$ cat src/rtl/alu_pkg.sv
// Shared encodings for the pipelined ALU: opcodes, condition codes, shift types,
// NZCV bit positions and small decode helpers.
package alu_pkg;

    localparam logic [3:0] OP_AND = 4'b0000;
    localparam logic [3:0] OP_ORR = 4'b0001;
    localparam logic [3:0] OP_EOR = 4'b0010;
    localparam logic [3:0] OP_MVN = 4'b0011;
    localparam logic [3:0] OP_ADD = 4'b0100;
    localparam logic [3:0] OP_ADC = 4'b0101;
    localparam logic [3:0] OP_SUB = 4'b0110;
    localparam logic [3:0] OP_SBC = 4'b0111;
    localparam logic [3:0] OP_RSB = 4'b1000;
    localparam logic [3:0] OP_MOV = 4'b1001;
    localparam logic [3:0] OP_TST = 4'b1010;
    localparam logic [3:0] OP_CMP = 4'b1011;
    localparam logic [3:0] OP_CMN = 4'b1100;
    localparam logic [3:0] OP_TEQ = 4'b1101;

    localparam logic [3:0] CC_AL = 4'b0000;
    localparam logic [3:0] CC_EQ = 4'b0001;
    localparam logic [3:0] CC_NE = 4'b0010;
    localparam logic [3:0] CC_CS = 4'b0011;
    localparam logic [3:0] CC_CC = 4'b0100;
    localparam logic [3:0] CC_MI = 4'b0101;
    localparam logic [3:0] CC_PL = 4'b0110;
    localparam logic [3:0] CC_VS = 4'b0111;
    localparam logic [3:0] CC_VC = 4'b1000;
    localparam logic [3:0] CC_HI = 4'b1001;
    localparam logic [3:0] CC_LS = 4'b1010;
    localparam logic [3:0] CC_GE = 4'b1011;
    localparam logic [3:0] CC_LT = 4'b1100;
    localparam logic [3:0] CC_GT = 4'b1101;
    localparam logic [3:0] CC_LE = 4'b1110;
    localparam logic [3:0] CC_NV = 4'b1111;

    localparam logic [2:0] SH_NONE = 3'b000;
    localparam logic [2:0] SH_LSL  = 3'b001;
    localparam logic [2:0] SH_LSR  = 3'b010;
    localparam logic [2:0] SH_ASR  = 3'b011;
    localparam logic [2:0] SH_ROR  = 3'b100;

    localparam int FLAG_N = 3;
    localparam int FLAG_Z = 2;
    localparam int FLAG_C = 1;
    localparam int FLAG_V = 0;

    typedef enum logic [1:0] {
        CLS_NONE,
        CLS_LOGIC,
        CLS_ARITH
    } alu_class_e;

    function automatic logic cond_pass(input logic [3:0] cond, input logic [3:0] f);
        logic n, z, c, v, pass;
        n    = f[FLAG_N];
        z    = f[FLAG_Z];
        c    = f[FLAG_C];
        v    = f[FLAG_V];
        pass = 1'b0;
        case (cond)
            CC_AL:   pass = 1'b1;
            CC_EQ:   pass = z;
            CC_NE:   pass = !z;
            CC_CS:   pass = c;
            CC_CC:   pass = !c;
            CC_MI:   pass = n;
            CC_PL:   pass = !n;
            CC_VS:   pass = v;
            CC_VC:   pass = !v;
            CC_HI:   pass = c && !z;
            CC_LS:   pass = !c || z;
            CC_GE:   pass = (n == v);
            CC_LT:   pass = (n != v);
            CC_GT:   pass = !z && (n == v);
            CC_LE:   pass = z || (n != v);
            default: pass = 1'b0;
        endcase
        return pass;
    endfunction

    // Compare/test ops and the reserved encodings never write back.
    function automatic logic op_writes(input logic [3:0] op);
        return (op <= OP_MOV);
    endfunction

endpackage

$ cat src/rtl/alu_shifter.sv
// Combinational barrel shifter for operand B. carry_en=0 means "no shift took place",
// in which case the consumer substitutes the architectural C flag.
module alu_shifter
    import alu_pkg::*;
#(
    parameter  int WIDTH = 32,
    localparam int SHW   = $clog2(WIDTH)
) (
    input  logic [WIDTH-1:0] b_in,
    input  logic [2:0]       sh_type,
    input  logic [SHW-1:0]   sh_amt,
    output logic [WIDTH-1:0] b_out,
    output logic             carry_out,
    output logic             carry_en
);

    // One extra bit on each shift captures the last bit shifted out.
    logic [WIDTH:0]     lsl_w;
    logic [WIDTH:0]     lsr_w;
    logic [WIDTH:0]     asr_w;
    logic [2*WIDTH-1:0] ror_w;

    assign lsl_w = {1'b0, b_in} << sh_amt;
    assign lsr_w = {b_in, 1'b0} >> sh_amt;
    assign asr_w = $signed({b_in, 1'b0}) >>> sh_amt;
    assign ror_w = {b_in, b_in} >> sh_amt;

    always_comb begin
        b_out     = b_in;
        carry_out = 1'b0;
        carry_en  = 1'b0;
        if (sh_amt != '0) begin
            case (sh_type)
                SH_LSL: begin
                    b_out     = lsl_w[WIDTH-1:0];
                    carry_out = lsl_w[WIDTH];
                    carry_en  = 1'b1;
                end
                SH_LSR: begin
                    b_out     = lsr_w[WIDTH:1];
                    carry_out = lsr_w[0];
                    carry_en  = 1'b1;
                end
                SH_ASR: begin
                    b_out     = asr_w[WIDTH:1];
                    carry_out = asr_w[0];
                    carry_en  = 1'b1;
                end
                SH_ROR: begin
                    b_out     = ror_w[WIDTH-1:0];
                    carry_out = ror_w[WIDTH-1];
                    carry_en  = 1'b1;
                end
                default: begin
                    b_out     = b_in;
                    carry_out = 1'b0;
                    carry_en  = 1'b0;
                end
            endcase
        end
    end

endmodule

$ cat src/rtl/alu_pipe.sv
// Two-stage pipelined ALU with NZCV status register, conditional execution and
// valid/ready handshake on input and output.
module alu_pipe
    import alu_pkg::*;
#(
    parameter  int WIDTH     = 32,
    parameter  int IMM_WIDTH = 16,
    localparam int SHW       = $clog2(WIDTH)
) (
    input  logic                 Clk,
    input  logic                 Rst_n,
    input  logic                 In_Valid,
    output logic                 In_Ready,
    input  logic [WIDTH-1:0]     In1,
    input  logic [WIDTH-1:0]     In2,
    input  logic [IMM_WIDTH-1:0] Immediate,
    input  logic                 Use_Imm,
    input  logic [3:0]           Opcode,
    input  logic [3:0]           Cond,
    input  logic [2:0]           SR_Cont,
    input  logic [SHW-1:0]       SR_Bit,
    input  logic                 S,
    output logic                 Out_Valid,
    input  logic                 Out_Ready,
    output logic [WIDTH-1:0]     Out,
    output logic                 Out_Wr,
    output logic                 Out_Exec,
    output logic [3:0]           Flags
);

    // Stage-1 registers
    logic             s1_valid_q, s1_valid_d;
    logic [WIDTH-1:0] s1_a_q, s1_a_d;
    logic [WIDTH-1:0] s1_b_q, s1_b_d;
    logic             s1_sc_q, s1_sc_d;
    logic             s1_sc_en_q, s1_sc_en_d;
    logic [3:0]       s1_op_q, s1_op_d;
    logic [3:0]       s1_cond_q, s1_cond_d;
    logic             s1_s_q, s1_s_d;

    // Stage-2 / output registers
    logic             out_valid_q, out_valid_d;
    logic [WIDTH-1:0] out_q, out_d;
    logic             out_wr_q, out_wr_d;
    logic             out_exec_q, out_exec_d;
    logic [3:0]       flags_q, flags_d;

    logic             s2_adv;
    logic             s1_adv;
    logic [WIDTH-1:0] b_sel;
    logic [WIDTH-1:0] b_shifted;
    logic             sh_carry;
    logic             sh_carry_en;

    assign s2_adv   = !out_valid_q || Out_Ready;
    assign s1_adv   = !s1_valid_q || s2_adv;
    assign In_Ready = s1_adv;
    assign b_sel    = Use_Imm ? WIDTH'(Immediate) : In2;

    alu_shifter #(.WIDTH(WIDTH)) u_shifter (
        .b_in      (b_sel),
        .sh_type   (SR_Cont),
        .sh_amt    (SR_Bit),
        .b_out     (b_shifted),
        .carry_out (sh_carry),
        .carry_en  (sh_carry_en)
    );

    always_comb begin : s1_next
        s1_valid_d = s1_valid_q;
        s1_a_d     = s1_a_q;
        s1_b_d     = s1_b_q;
        s1_sc_d    = s1_sc_q;
        s1_sc_en_d = s1_sc_en_q;
        s1_op_d    = s1_op_q;
        s1_cond_d  = s1_cond_q;
        s1_s_d     = s1_s_q;
        if (s1_adv) begin
            s1_valid_d = In_Valid;
            if (In_Valid) begin
                s1_a_d     = In1;
                s1_b_d     = b_shifted;
                s1_sc_d    = sh_carry;
                s1_sc_en_d = sh_carry_en;
                s1_op_d    = Opcode;
                s1_cond_d  = Cond;
                s1_s_d     = S;
            end
        end
    end

    // ALU core: operands are steered so one adder covers every add/subtract form.
    alu_class_e       cls;
    logic [WIDTH-1:0] opa;
    logic [WIDTH-1:0] opb;
    logic             cin;
    logic [WIDTH:0]   sum;
    logic [WIDTH-1:0] logic_res;
    logic [WIDTH-1:0] res;
    logic             arith_v;
    logic             shc;
    logic             pass;

    always_comb begin : alu_core
        opa       = s1_a_q;
        opb       = s1_b_q;
        cin       = 1'b0;
        logic_res = '0;
        cls       = CLS_NONE;
        // The carry for an unshifted operand is resolved here so it sees the latest C.
        shc       = s1_sc_en_q ? s1_sc_q : flags_q[FLAG_C];
        pass      = cond_pass(s1_cond_q, flags_q);
        case (s1_op_q)
            OP_AND, OP_TST: begin logic_res = s1_a_q & s1_b_q; cls = CLS_LOGIC; end
            OP_ORR:         begin logic_res = s1_a_q | s1_b_q; cls = CLS_LOGIC; end
            OP_EOR, OP_TEQ: begin logic_res = s1_a_q ^ s1_b_q; cls = CLS_LOGIC; end
            OP_MVN:         begin logic_res = ~s1_b_q;         cls = CLS_LOGIC; end
            OP_MOV:         begin logic_res = s1_b_q;          cls = CLS_LOGIC; end
            OP_ADD, OP_CMN: cls = CLS_ARITH;
            OP_ADC: begin
                cin = flags_q[FLAG_C];
                cls = CLS_ARITH;
            end
            OP_SUB, OP_CMP: begin
                opb = ~s1_b_q;
                cin = 1'b1;
                cls = CLS_ARITH;
            end
            OP_SBC: begin
                opb = ~s1_b_q;
                cin = flags_q[FLAG_C];
                cls = CLS_ARITH;
            end
            OP_RSB: begin
                opa = s1_b_q;
                opb = ~s1_a_q;
                cin = 1'b1;
                cls = CLS_ARITH;
            end
            default: cls = CLS_NONE;
        endcase
        sum     = {1'b0, opa} + {1'b0, opb} + {{WIDTH{1'b0}}, cin};
        arith_v = (opa[WIDTH-1] == opb[WIDTH-1]) && (sum[WIDTH-1] != opa[WIDTH-1]);
        case (cls)
            CLS_LOGIC: res = logic_res;
            CLS_ARITH: res = sum[WIDTH-1:0];
            default:   res = '0;
        endcase
    end

    always_comb begin : s2_next
        out_valid_d = out_valid_q;
        out_d       = out_q;
        out_wr_d    = out_wr_q;
        out_exec_d  = out_exec_q;
        flags_d     = flags_q;
        if (s2_adv) begin
            out_valid_d = s1_valid_q;
            if (s1_valid_q) begin
                out_exec_d = pass;
                out_d      = pass ? res : '0;
                out_wr_d   = pass && op_writes(s1_op_q);
                if (pass && s1_s_q && (cls != CLS_NONE)) begin
                    flags_d[FLAG_N] = res[WIDTH-1];
                    flags_d[FLAG_Z] = (res == '0);
                    if (cls == CLS_ARITH) begin
                        flags_d[FLAG_C] = sum[WIDTH];
                        flags_d[FLAG_V] = arith_v;
                    end else begin
                        flags_d[FLAG_C] = shc;
                    end
                end
            end
        end
    end

    always_ff @(posedge Clk or negedge Rst_n) begin
        if (!Rst_n) begin
            s1_valid_q  <= 1'b0;
            s1_a_q      <= '0;
            s1_b_q      <= '0;
            s1_sc_q     <= 1'b0;
            s1_sc_en_q  <= 1'b0;
            s1_op_q     <= '0;
            s1_cond_q   <= '0;
            s1_s_q      <= 1'b0;
            out_valid_q <= 1'b0;
            out_q       <= '0;
            out_wr_q    <= 1'b0;
            out_exec_q  <= 1'b0;
            flags_q     <= '0;
        end else begin
            s1_valid_q  <= s1_valid_d;
            s1_a_q      <= s1_a_d;
            s1_b_q      <= s1_b_d;
            s1_sc_q     <= s1_sc_d;
            s1_sc_en_q  <= s1_sc_en_d;
            s1_op_q     <= s1_op_d;
            s1_cond_q   <= s1_cond_d;
            s1_s_q      <= s1_s_d;
            out_valid_q <= out_valid_d;
            out_q       <= out_d;
            out_wr_q    <= out_wr_d;
            out_exec_q  <= out_exec_d;
            flags_q     <= flags_d;
        end
    end

    assign Out_Valid = out_valid_q;
    assign Out       = out_q;
    assign Out_Wr    = out_wr_q;
    assign Out_Exec  = out_exec_q;
    assign Flags     = flags_q;

endmodule
$ cat config.mk
export PLATFORM = asap7
export DESIGN_NAME = alu_pipe
export DESIGN_NICKNAME = d
export VERILOG_FILES = /design/src/rtl/alu_pkg.sv /design/src/rtl/alu_shifter.sv /design/src/rtl/alu_pipe.sv
export SDC_FILE = /design/constraint.sdc
export NUM_CORES = 1
export LEC_CHECK = 0
export BUFFER_PORTS_ARGS = -buffer_cell BUFx2_ASAP7_75t_R
export CORE_UTILIZATION = 50
export CORNER = TC
export DETAILED_ROUTE_END_ITERATION = 16
export HOLD_SLACK_MARGIN = 5.0
export PLACE_DENSITY = 0.72
export SLEW_MARGIN = 20
export SYNTH_ARGS = -nofsm -noshare
export SYNTH_HDL_FRONTEND = slang
export SYNTH_HIERARCHICAL = 1
export SYNTH_MINIMUM_KEEP_SIZE = 0
export SYNTH_SLANG_ARGS = --single-unit
$ cat constraint.sdc
# times in ps, capacitances in fF
create_clock -name Clk -period 720 [get_ports Clk]
set_input_delay 72 -clock Clk [delete_from_list [all_inputs] [get_ports Clk]]
set_output_delay 72 -clock Clk [all_outputs]
set_load 10 [all_outputs]
==> results.ini, run 1 <==
[yosys]
synthArstFlopShare_pct = 100
yosysWarnings = 33
synth_cells = 2865
synth_ff_type = DFFASRHQNx1
netlist_area_um2 = 325
ys_types = 55
ys_seq_area_share_pct = 13.4
synth_seq_cells = 115
synth_area_per_cell_um2 = 0.113

[timing]
max_freq_mhz = 1470
setup_viol = 0
hold_viol = 0
tightest_slew_ps = 243
final-max-slew-violation-count = 0
slew_headroom_pct = 23.9
fin_crit_ps = 681
clock_skew_ps = 9.09
final.setup.tns_ps = 0
rsz0062_at_grt = no
period_share_pct = 94.6

[placement]
portBuffers = 141
gp_congestion = 0.698
hpwl_um = 7780

[worst_setup_path]
timing.rr.start = s1_op_q[2]
critical_path_class = register to register
crit_path_end_kind = register
start_kind = register
cp.arrival_ps = 742
critPathMaxFanout = 17
rr_endpoint = Flags[2]
ff2ff_path_depth = 17
cp.required_ps = 781
rrSetupSlack_ps = 39

[global_route]
grtUsageTotal_pct = 15.3
grt_pass1_wl_um = 14900
grt_remaining_overflow = 0
grt_pass1_vias = 26015
grt_start_max_net_pins = 75

[die]
rows = 94
core_area_um2 = 646
die_y_um = 27.5
ioPinCount = 142
initial_core_util_pct = 50.3
die_x_um = 27.5
dieArea_um2 = 756

[power]
total_leakage_power_nw = 253
ir_drop_uv = 2850
power_density_nw_per_um2 = 5330

[min_path]
holdPathStages = 2
holdPathEnd = s1_s_q
hold_path_class = input port to register
hp-start = S

[clock_tree]
cts-root-buf = BUFx8
clk_pin_slew_worst_paths_ps = 14
clockBufferDepth = 2
cts_buffers = 17
cts_tree = built
cts.sinks = 115
ctsResizeCount = 0
insertion_delay_ps = 84
ctsHtreeMaxLevel = 4

[finish]
n_antenna_cell = 0
fin_nets = 3008
layout_commonest_cell = AO21x1
fin_util_pct = 52.2
nFillCells = 3388
drive_above_1_share_pct = 36.1
areaGrowthSynthToFinish_pct = 3.72
final_cell_mix = 337 x AO21x1, 220 x OA211x2, 185 x OA21x2

[detailed_routing]
wire_per_inst_um = 3.21
wirelength_um = 10100
drc = 0
vias_per_cell = 9.74
dr.pass1.iters = 5
detail-route-antenna-nets = 0
vias = 30724
drt_iter0_markers = 1104

[status]
status = finished clean

[job]
max-cap-violations = 0

[how the worst max path moves through the flow]
stage / start / end / slack (ps) / cells after the start
after floorplan: s1_op_q[2] / Flags[2] / 3 / 22
after global placement: s1_op_q[3] / Flags[2] / 61 / 17
after detailed placement: s1_op_q[3] / Flags[2] / 58 / 17
after CTS: s1_op_q[3] / Flags[2] / 47 / 17
after global routing: s1_op_q[3] / Flags[2] / 24 / 17
final: s1_op_q[2] / Flags[2] / 39 / 17
[repair_timing]
item | in CTS | in global routing
hold endpoints to repair | 18 | 0
setup buffers | 0 | 0
hold buffers | 4 | 0
[routing by layer]
layer  vias to the layer above  GRT usage [%]  wire (um)
M4                         379           4.94       1600
M5                          10           4.00        404
M6                           8         0.0244          2
M1                       10757              -          -
M3                        3227           31.5       5000
M7                           -          0.470         35
M2                       16343           33.8       3090
[synthesized netlist by cell type (4+ instances only)]
| cell | instances | share of area (%) |
|---|---|---|
| OAI22x1 | 38 | 1.7 |
| OA22x2 | 19 | 0.85 |
| NAND2x2 | 6 | 0.27 |
| AO221x1 | 62 | 2.8 |
| OR3x1 | 159 | 4.3 |
| NOR2x1 | 77 | 2.1 |
| AO32x1 | 55 | 2.0 |
| AO22x1 | 40 | 1.6 |
| DFFASRHQNx1 | 115 | 13 |
| OR2x2 | 55 | 1.5 |
| AO21x1 | 337 | 9.1 |
| BUFx3 | 29 | 0.78 |
| AND2x2 | 156 | 4.2 |
| AND5x1 | 13 | 0.47 |
| OA222x2 | 9 | 0.48 |
| MAJx2 | 22 | 0.89 |
| OR5x1 | 20 | 0.72 |
| NOR3x1 | 10 | 0.49 |
| AOI22x1 | 15 | 0.67 |
| INVx1 | 172 | 2.3 |
| AO211x2 | 29 | 2.1 |
| AOI211x1 | 47 | 2.5 |
| OA33x2 | 7 | 0.31 |
| INVx2 | 5 | 0.090 |
| XOR2x2 | 16 | 0.79 |
| AND4x1 | 38 | 1.2 |
| NAND2x1 | 178 | 4.8 |
| XNOR2x2 | 56 | 2.8 |
| OR4x1 | 41 | 1.3 |
| AOI21x1 | 66 | 2.4 |
| AO222x2 | 6 | 0.32 |
| BUFx2 | 252 | 5.7 |
| OAI21x1 | 77 | 2.8 |
| AND3x1 | 151 | 4.1 |
| OA21x2 | 185 | 5.8 |
| OA31x2 | 14 | 0.94 |
| OA211x2 | 220 | 7.9 |
| NAND3x1 | 8 | 0.39 |
| BUFx6f | 4 | 0.18 |
| AOI221x1 | 30 | 1.9 |
[power by group]
group,switching [mW],internal [mW]
Sequential,0.0824,0.217
Clock,0.105,0.191
Combinational,0.685,0.516
Total,0.873,0.924
[registers in the layout (all words and copies together) (netlist names)]
name	cells
Out	32
s1_a_q	32
s1_b_q	32
Flags	4
s1_cond_q	4
s1_op_q	4
Out_Exec	1
Out_Valid	1
Out_Wr	1
s1_s_q	1
s1_sc_en_q	1
s1_sc_q	1
s1_valid_q	1
[stage by stage]
step                      total power, mW  std cells  hold slack, ps  cell area [um2]  worst slack, ps
after floorplan                      1.33       2979            50.8              330             3.09
after global placement               1.47       3117            56.6              330             60.5
after detailed placement             1.48       3117            57.4              330             57.7
after CTS                            1.78       3153            9.67              337             46.6
after global routing                 1.84       3153            11.0              337             24.4
final                                1.80       3153            11.7              337             39.0
[cells by family after synthesis]
group,Yosys count,synth area share (%)
other cells,1,0.0135
flops,115,13.4
buf+inv,469,9.39
xor+xnor,74,3.66
compound gates,1264,46.5
simple gates,918,26.0
fa+ha+maj,24,1.01
[critical path, stage by stage (launching register included)]
cell,delay [ps]
DFFASRHQNx1,83
INVx2,45
OR3x2,51
NAND2x2,17
AOI22x1,13
OA21x2,25
FAx1,37
INVx1,31
OR4x1,42
OAI22x1,18
OR3x1,26
AO21x1,50
AO221x2,49
XNOR2x1,25
OA222x2,38
AND5x1,43
AND5x1,42
AO21x2,21
[final cells by class]
cell class / instances / area [um2] / share of cell area (%)
Clock buffer: 23 / 6.34 / 1.88
Clock inverter: 9 / 0.816 / 0.242
Inverter: 178 / 7.93 / 2.35
Multi-Input combinational cell: 2280 / 251 / 74.4
Sequential cell: 115 / 43.6 / 12.9
Tap cell: 236 / 6.88 / 2.04
Tie cell: 115 / 5.03 / 1.49
Timing Repair Buffer: 197 / 15.6 / 4.64
Note: power is estimated with default switching activity, not from simulation.
==> inputs of run 2 (changes only) <==
--- a/config.mk
+++ b/config.mk
@@ -6,11 +6,11 @@
 export NUM_CORES = 1
 export LEC_CHECK = 0
 export BUFFER_PORTS_ARGS = -buffer_cell BUFx2_ASAP7_75t_R
-export CORE_UTILIZATION = 50
+export CORE_UTILIZATION = 45
 export CORNER = TC
 export DETAILED_ROUTE_END_ITERATION = 16
 export HOLD_SLACK_MARGIN = 5.0
-export PLACE_DENSITY = 0.72
+export PLACE_DENSITY = 0.66
 export SLEW_MARGIN = 20
 export SYNTH_ARGS = -nofsm -noshare
 export SYNTH_HDL_FRONTEND = slang
==> results.ini, run 2 (same netlist as run 1, synthesis figures left out) <==
[global_route]
grt_pass1_wl_um = 15300  ; +2.8%
grtUsageTotal_pct = 14.5  ; -0.77 points
grt_remaining_overflow = 0  ; unchanged
grt_pass1_vias = 25991  ; -0.092%
grt_start_max_net_pins = 100  ; +33%

[die]
ioPinCount = 142  ; unchanged
dieArea_um2 = 833  ; +10%
rows = 99  ; +5.3%
initial_core_util_pct = 45.3  ; -5.0 points
die_y_um = 28.9  ; +5.0%
core_area_um2 = 717  ; +11%
die_x_um = 28.9  ; +5.0%

[timing]
hold_viol = 0  ; unchanged
period_share_pct = 93.8  ; -0.80 points
tightest_slew_ps = 240  ; -3.42 ps
slew_headroom_pct = 25.0  ; +1.1 points
final.setup.tns_ps = 0  ; unchanged
setup_viol = 0  ; unchanged
max_freq_mhz = 1480  ; +0.85%
final-max-slew-violation-count = 0  ; unchanged
rsz0062_at_grt = no
fin_crit_ps = 675  ; -5.74 ps
clock_skew_ps = 8.66  ; -0.436 ps

[worst_setup_path]
rrSetupSlack_ps = 45  ; +6 ps
worst-path-buf-inv = 1  ; -1
rr_endpoint = Flags[2]
critical_path_class = register to register
cp.required_ps = 780  ; about the same
crit_path_end_kind = register
path_delay_family = compound AO/OA/AOI/OAI gates
critPathMaxFanout = 8  ; -9
timing.rr.start = s1_op_q[1]
ff2ff_path_depth = 15  ; -2
worst_path_max_delay_cell = DFFASRHQNx1
cp_cell_sequence = OR3x1, OA211x2, AO21x1, FAx1, INVx1, OR4x1, OAI22x1, OR3x1, AO21x1, AOI221x1, OA221x2, XNOR2x2, OA211x2, AND5x1, AO21x2
start_kind = register
cp.arrival_ps = 736  ; -6 ps
max_stage_delay_ps = 87  ; +4 ps

[power]
seqPwrFrac_pct = 16.7  ; about the same
combPwrFrac_pct = 67.4  ; +0.5 points
netSwitchingPower_mw = 0.885  ; +1.4%
power_density_nw_per_um2 = 5310  ; -0.36%
power.total_mw = 1.79  ; -0.31%
ir_drop_uv = 3230  ; +14%
p_sw_share_pct = 49.4  ; +0.84 points
total_leakage_power_nw = 252  ; -0.10%
pwr-share-clk_pct = 16.0  ; -0.5 points
internal-power_mw = 0.906  ; -1.9%

[detailed_routing]
wirelength_um = 10500  ; +3.5%
vias = 30619  ; -0.34%
wire_per_inst_um = 3.32  ; +3.2%
dr.pass1.iters = 5  ; unchanged
detail-route-antenna-nets = 0  ; unchanged
drt_iter0_markers = 1054  ; -4.5%
drc = 0  ; unchanged
highest_layer = M7
vias_per_cell = 9.68  ; -0.63%
wl_m2_um = 3320  ; +7.4%
wl_m4_um = 1630  ; +1.9%
wl_m3_um = 5160  ; +3.1%

[finish]
n_antenna_cell = 0  ; unchanged
areaGrowthSynthToFinish_pct = 3.77  ; about the same
nFillCells = 3775  ; +11%
stdcell_count = 3162  ; +0.29%
layout_commonest_cell = AO21x1
drive_above_1_share_pct = 36.0  ; -0.066 points
fin_util_pct = 47.0  ; -5.2 points
fin_nets = 3005  ; -0.10%
final_cell_mix = 337 x AO21x1, 220 x OA211x2, 185 x OA21x2

[clock_tree]
ctsResizeCount = 0  ; unchanged
insertion_delay_ps = 83  ; about the same
cts.sinks = 115  ; unchanged
ctsHtreeMaxLevel = 4  ; unchanged
clockBufferDepth = 2  ; unchanged
cts_buffers = 17  ; unchanged
cts-root-buf = BUFx8
cts_tree = built
clk_pin_slew_worst_paths_ps = 14  ; about the same

[placement]
hpwl_um = 8020  ; +3.1%
gp_congestion = 0.708  ; +1.4%
portBuffers = 141  ; unchanged
placed_cells = 3129  ; +0.38%

[min_path]
hold_path_class = input port to async pin

[status]
status = finished clean

[job]
max-cap-violations = 0  ; unchanged

run 2: cell types whose count changed in the layout (fill, tap and decap cells not counted), sizes merged:
cell and delta:
INV +3, CKINVDC +1, BUF -7
run 2: per-layer routing:
metal,vias to the layer above,track usage (%)
M2,16402,32.5
M7,-,0.141
M3,3098,30.0
M5,8,3.41
M4,354,4.74
M6,4,0.0222
M1,10753,-
run 2: power by group through the flow:
stage / clock network (mW) / logic [mW] / registers, mW
after detailed placement: 0 / 1.19 / 0.300
final: 0.286 / 1.21 / 0.299
after floorplan: 0 / 1.08 / 0.249
after CTS: 0.286 / 1.19 / 0.297
after global placement: 0 / 1.18 / 0.298
after global routing: 0.294 / 1.24 / 0.303
run 2: worst max-delay path by stage:
stage / startpoint / end / slack, ps / depth (start not counted)
after floorplan: s1_op_q[2] / Flags[2] / 3 / 22
after global placement: s1_op_q[1] / Flags[2] / 64 / 15
after detailed placement: s1_op_q[1] / Flags[2] / 59 / 15
after CTS: s1_op_q[1] / Flags[2] / 58 / 15
after global routing: s1_op_q[1] / Flags[2] / 30 / 15
final: s1_op_q[1] / Flags[2] / 45 / 15
run 2: what timing repair did:
action / in CTS / in global routing
setup buffers: 0 / 0
hold buffers: 1 / 0
endpoints found under the hold margin: 1 / 0
setup endpoints to repair: 0 / 0
run 2: layout make-up:
class / count / area (um2) / area share [%]
tap: 248 / 7.23 / 2.14
tie: 115 / 5.03 / 1.49
inverter: 178 / 7.93 / 2.35
clock inverter: 13 / 1.46 / 0.432
clock buffer: 19 / 5.55 / 1.65
multi-input combinational: 2280 / 251 / 74.4
timing repair buffer: 194 / 15.6 / 4.63
sequential: 115 / 43.6 / 12.9
run 2: stage by stage:
step	hold slack [ps]	setup slack (ps)	cell area (um2)
after floorplan	50.8	3.09	330
after CTS	7.00	57.6	337
after global placement	56.9	64.2	330
final	3.37	44.7	337
after global routing	6.10	29.6	337
after detailed placement	57.7	59.2	330
==> inputs of run 3 (changes only) <==
--- a/config.mk
+++ b/config.mk
@@ -9,7 +9,7 @@
 export CORE_UTILIZATION = 45
 export CORNER = TC
 export DETAILED_ROUTE_END_ITERATION = 16
-export HOLD_SLACK_MARGIN = 5.0
+export HOLD_SLACK_MARGIN = 15.0
 export PLACE_DENSITY = 0.66
 export SLEW_MARGIN = 20
 export SYNTH_ARGS = -nofsm -noshare
==> results.ini, run 3 (same netlist as run 1, synthesis figures left out) <==
[clock_tree]
cts_setup_buffers = 0  ; unchanged
ctsHtreeMaxLevel = 4  ; unchanged
insertion_delay_ps = 83  ; about the same
cts-root-buf = BUFx8
cts_tree = built
cts.sinks = 115  ; unchanged
cts_buffers = 17  ; unchanged
clk_pin_slew_worst_paths_ps = 14  ; about the same
clockBufferDepth = 2  ; unchanged

[timing]
slew_headroom_pct = 14.7  ; -10 points
hold_viol = 0  ; unchanged
tightest_slew_ps = 273  ; +32.9 ps
final.setup.tns_ps = 0  ; unchanged
max_freq_mhz = 1470  ; -0.61%
final-max-slew-violation-count = 0  ; unchanged
clock_skew_ps = 7.76  ; -0.901 ps
hold_ws_ps = 18.8  ; +15.5 ps
setup_viol = 0  ; unchanged
rsz0062_at_grt = no
period_share_pct = 94.4  ; +0.57 points
fin_crit_ps = 679  ; +4.13 ps

[finish]
drive_above_1_share_pct = 36.1  ; +0.11 points
multi_input_area_um2 = 251  ; unchanged
nFillCells = 3774  ; -0.026%
n_antenna_cell = 0  ; unchanged
final_cell_mix = 337 x AO21x1, 220 x OA211x2, 185 x OA21x2
areaGrowthSynthToFinish_pct = 3.88
seq_area_um2 = 43.6  ; unchanged
layout_commonest_cell = AO21x1
fin_nets = 3010  ; +0.17%
fin_util_pct = 47.0  ; +0.051 points

[placement]
portBuffers = 141  ; unchanged
hpwl_um = 8020  ; unchanged
gp_congestion = 0.708  ; unchanged

[die]
die_y_um = 28.9  ; unchanged
die_x_um = 28.9  ; unchanged
rows = 99  ; unchanged
ioPinCount = 142  ; unchanged
core_area_um2 = 717  ; unchanged
dieArea_um2 = 833  ; unchanged
initial_core_util_pct = 45.3  ; unchanged

[worst_setup_path]
start_kind = register
crit_path_end = Flags[2]
timing.rr.start = s1_op_q[1]
rr_endpoint = Flags[2]
critPathMaxFanout = 8  ; unchanged
crit_start = s1_op_q[1]
cp.required_ps = 779  ; about the same
rrSetupSlack_ps = 41  ; -4 ps
critical_path_class = register to register
crit_path_end_kind = register
ff2ff_path_depth = 15  ; unchanged
cp.arrival_ps = 738  ; +3 ps

[power]
pwr-share-clk_pct = 15.9  ; about the same
internal-power_mw = 0.907  ; about the same
seqPwrFrac_pct = 16.7  ; about the same
power_density_nw_per_um2 = 5310  ; about the same
combPwrFrac_pct = 67.4  ; about the same
ir_drop_uv = 3230  ; about the same
p_sw_share_pct = 49.4  ; about the same
total_leakage_power_nw = 253  ; +0.14%
netSwitchingPower_mw = 0.885  ; about the same

[job]
max-cap-violations = 0  ; unchanged

[detailed_routing]
vias_per_cell = 9.67  ; -0.17%
wire_per_inst_um = 3.32  ; about the same
vias = 30615  ; -0.013%
dr.pass1.iters = 5  ; unchanged
wirelength_um = 10500  ; +0.19%
detail-route-antenna-nets = 0  ; unchanged
drt_iter0_markers = 1015  ; -3.7%
drc = 0  ; unchanged

[global_route]
grt_pass1_wl_um = 15300  ; about the same
grt_start_max_net_pins = 100  ; unchanged
grt_remaining_overflow = 0  ; unchanged
grt_pass1_vias = 26010  ; +0.073%
grtUsageTotal_pct = 14.6  ; about the same

[status]
status = finished clean

[min_path]
hold_path_class = input port to async pin

==> run 3: stage by stage <==
stage | setup WS (ps) | area [um2] | total power [mW] | instances
final | 40.6 | 338 | 1.79 | 3167
after global routing | 29.6 | 338 | 1.84 | 3167
after CTS | 57.6 | 338 | 1.78 | 3167
after detailed placement | 59.2 | 330 | 1.49 | 3129
after global placement | 64.2 | 330 | 1.48 | 3129
after floorplan | 3.09 | 330 | 1.33 | 2979
==> run 3: how the worst min path moves through the flow <==
| stage | from | endpoint | slack (ps) | cells past startpoint |
|---|---|---|---|---|
| 2_1_floorplan | Rst_n | Flags[0] | 51 | 0 |
| 3_3_place_gp | Out[14] | Out[14] | 57 | 1 |
| 3_5_place_dp | Out[10] | Out[10] | 58 | 1 |
| 4_1_cts | Cond[2] | s1_cond_q[2] | 16 | 3 |
| 5_1_grt | In1[24] | s1_a_q[24] | 18 | 2 |
| 6_report | Rst_n | s1_a_q[3] | 19 | 2 |
==> run 3: layout make-up <==
type | instances | share of cell area (%)
sequential | 115 | 12.9
multi-input combinational | 2280 | 74.3
tap | 248 | 2.14
timing repair buffer | 199 | 4.73
clock buffer | 19 | 1.65
clock inverter | 13 | 0.432
tie | 115 | 1.49
inverter | 178 | 2.35
==> run 3: worst max-delay path, stage by stage, from the launching register on <==
cell	delay (ps)
DFFASRHQNx1	87
OR3x1	70
OA211x2	56
AO21x1	28
FAx1	30
INVx1	26
OR4x1	41
OAI22x1	18
OR3x1	25
AO21x1	50
AOI221x1	53
OA221x2	47
XNOR2x2	32
OA211x2	26
AND5x1	40
AO21x2	22
==> run 3: power by group through the flow <==
| stage | registers [mW] | logic (mW) | clock network [mW] |
|---|---|---|---|
| after floorplan | 0.249 | 1.08 | 0 |
| after global placement | 0.298 | 1.18 | 0 |
| after detailed placement | 0.300 | 1.19 | 0 |
| after CTS | 0.297 | 1.19 | 0.286 |
| after global routing | 0.303 | 1.24 | 0.294 |
| final | 0.299 | 1.21 | 0.285 |
==> run 3: what timing repair did <==
| action | in CTS | in global routing |
|---|---|---|
| gates resized for setup | 0 | 0 |
| hold endpoints to repair | 8 | 0 |
| setup endpoints to repair | 0 | 0 |
| hold buffers | 6 | 0 |
==> run 3: per-layer routing <==
metal	vias up	share of wire, %	GRT usage, %	wire length [um]
M1	10764	-	-	-
M2	16482	32	32.5	3370
M3	3043	49	30.0	5180
M4	304	15	4.74	1590
M5	15	3.4	3.40	358
M6	7	0.067	0.0222	7
M7	-	0.10	0.141	11
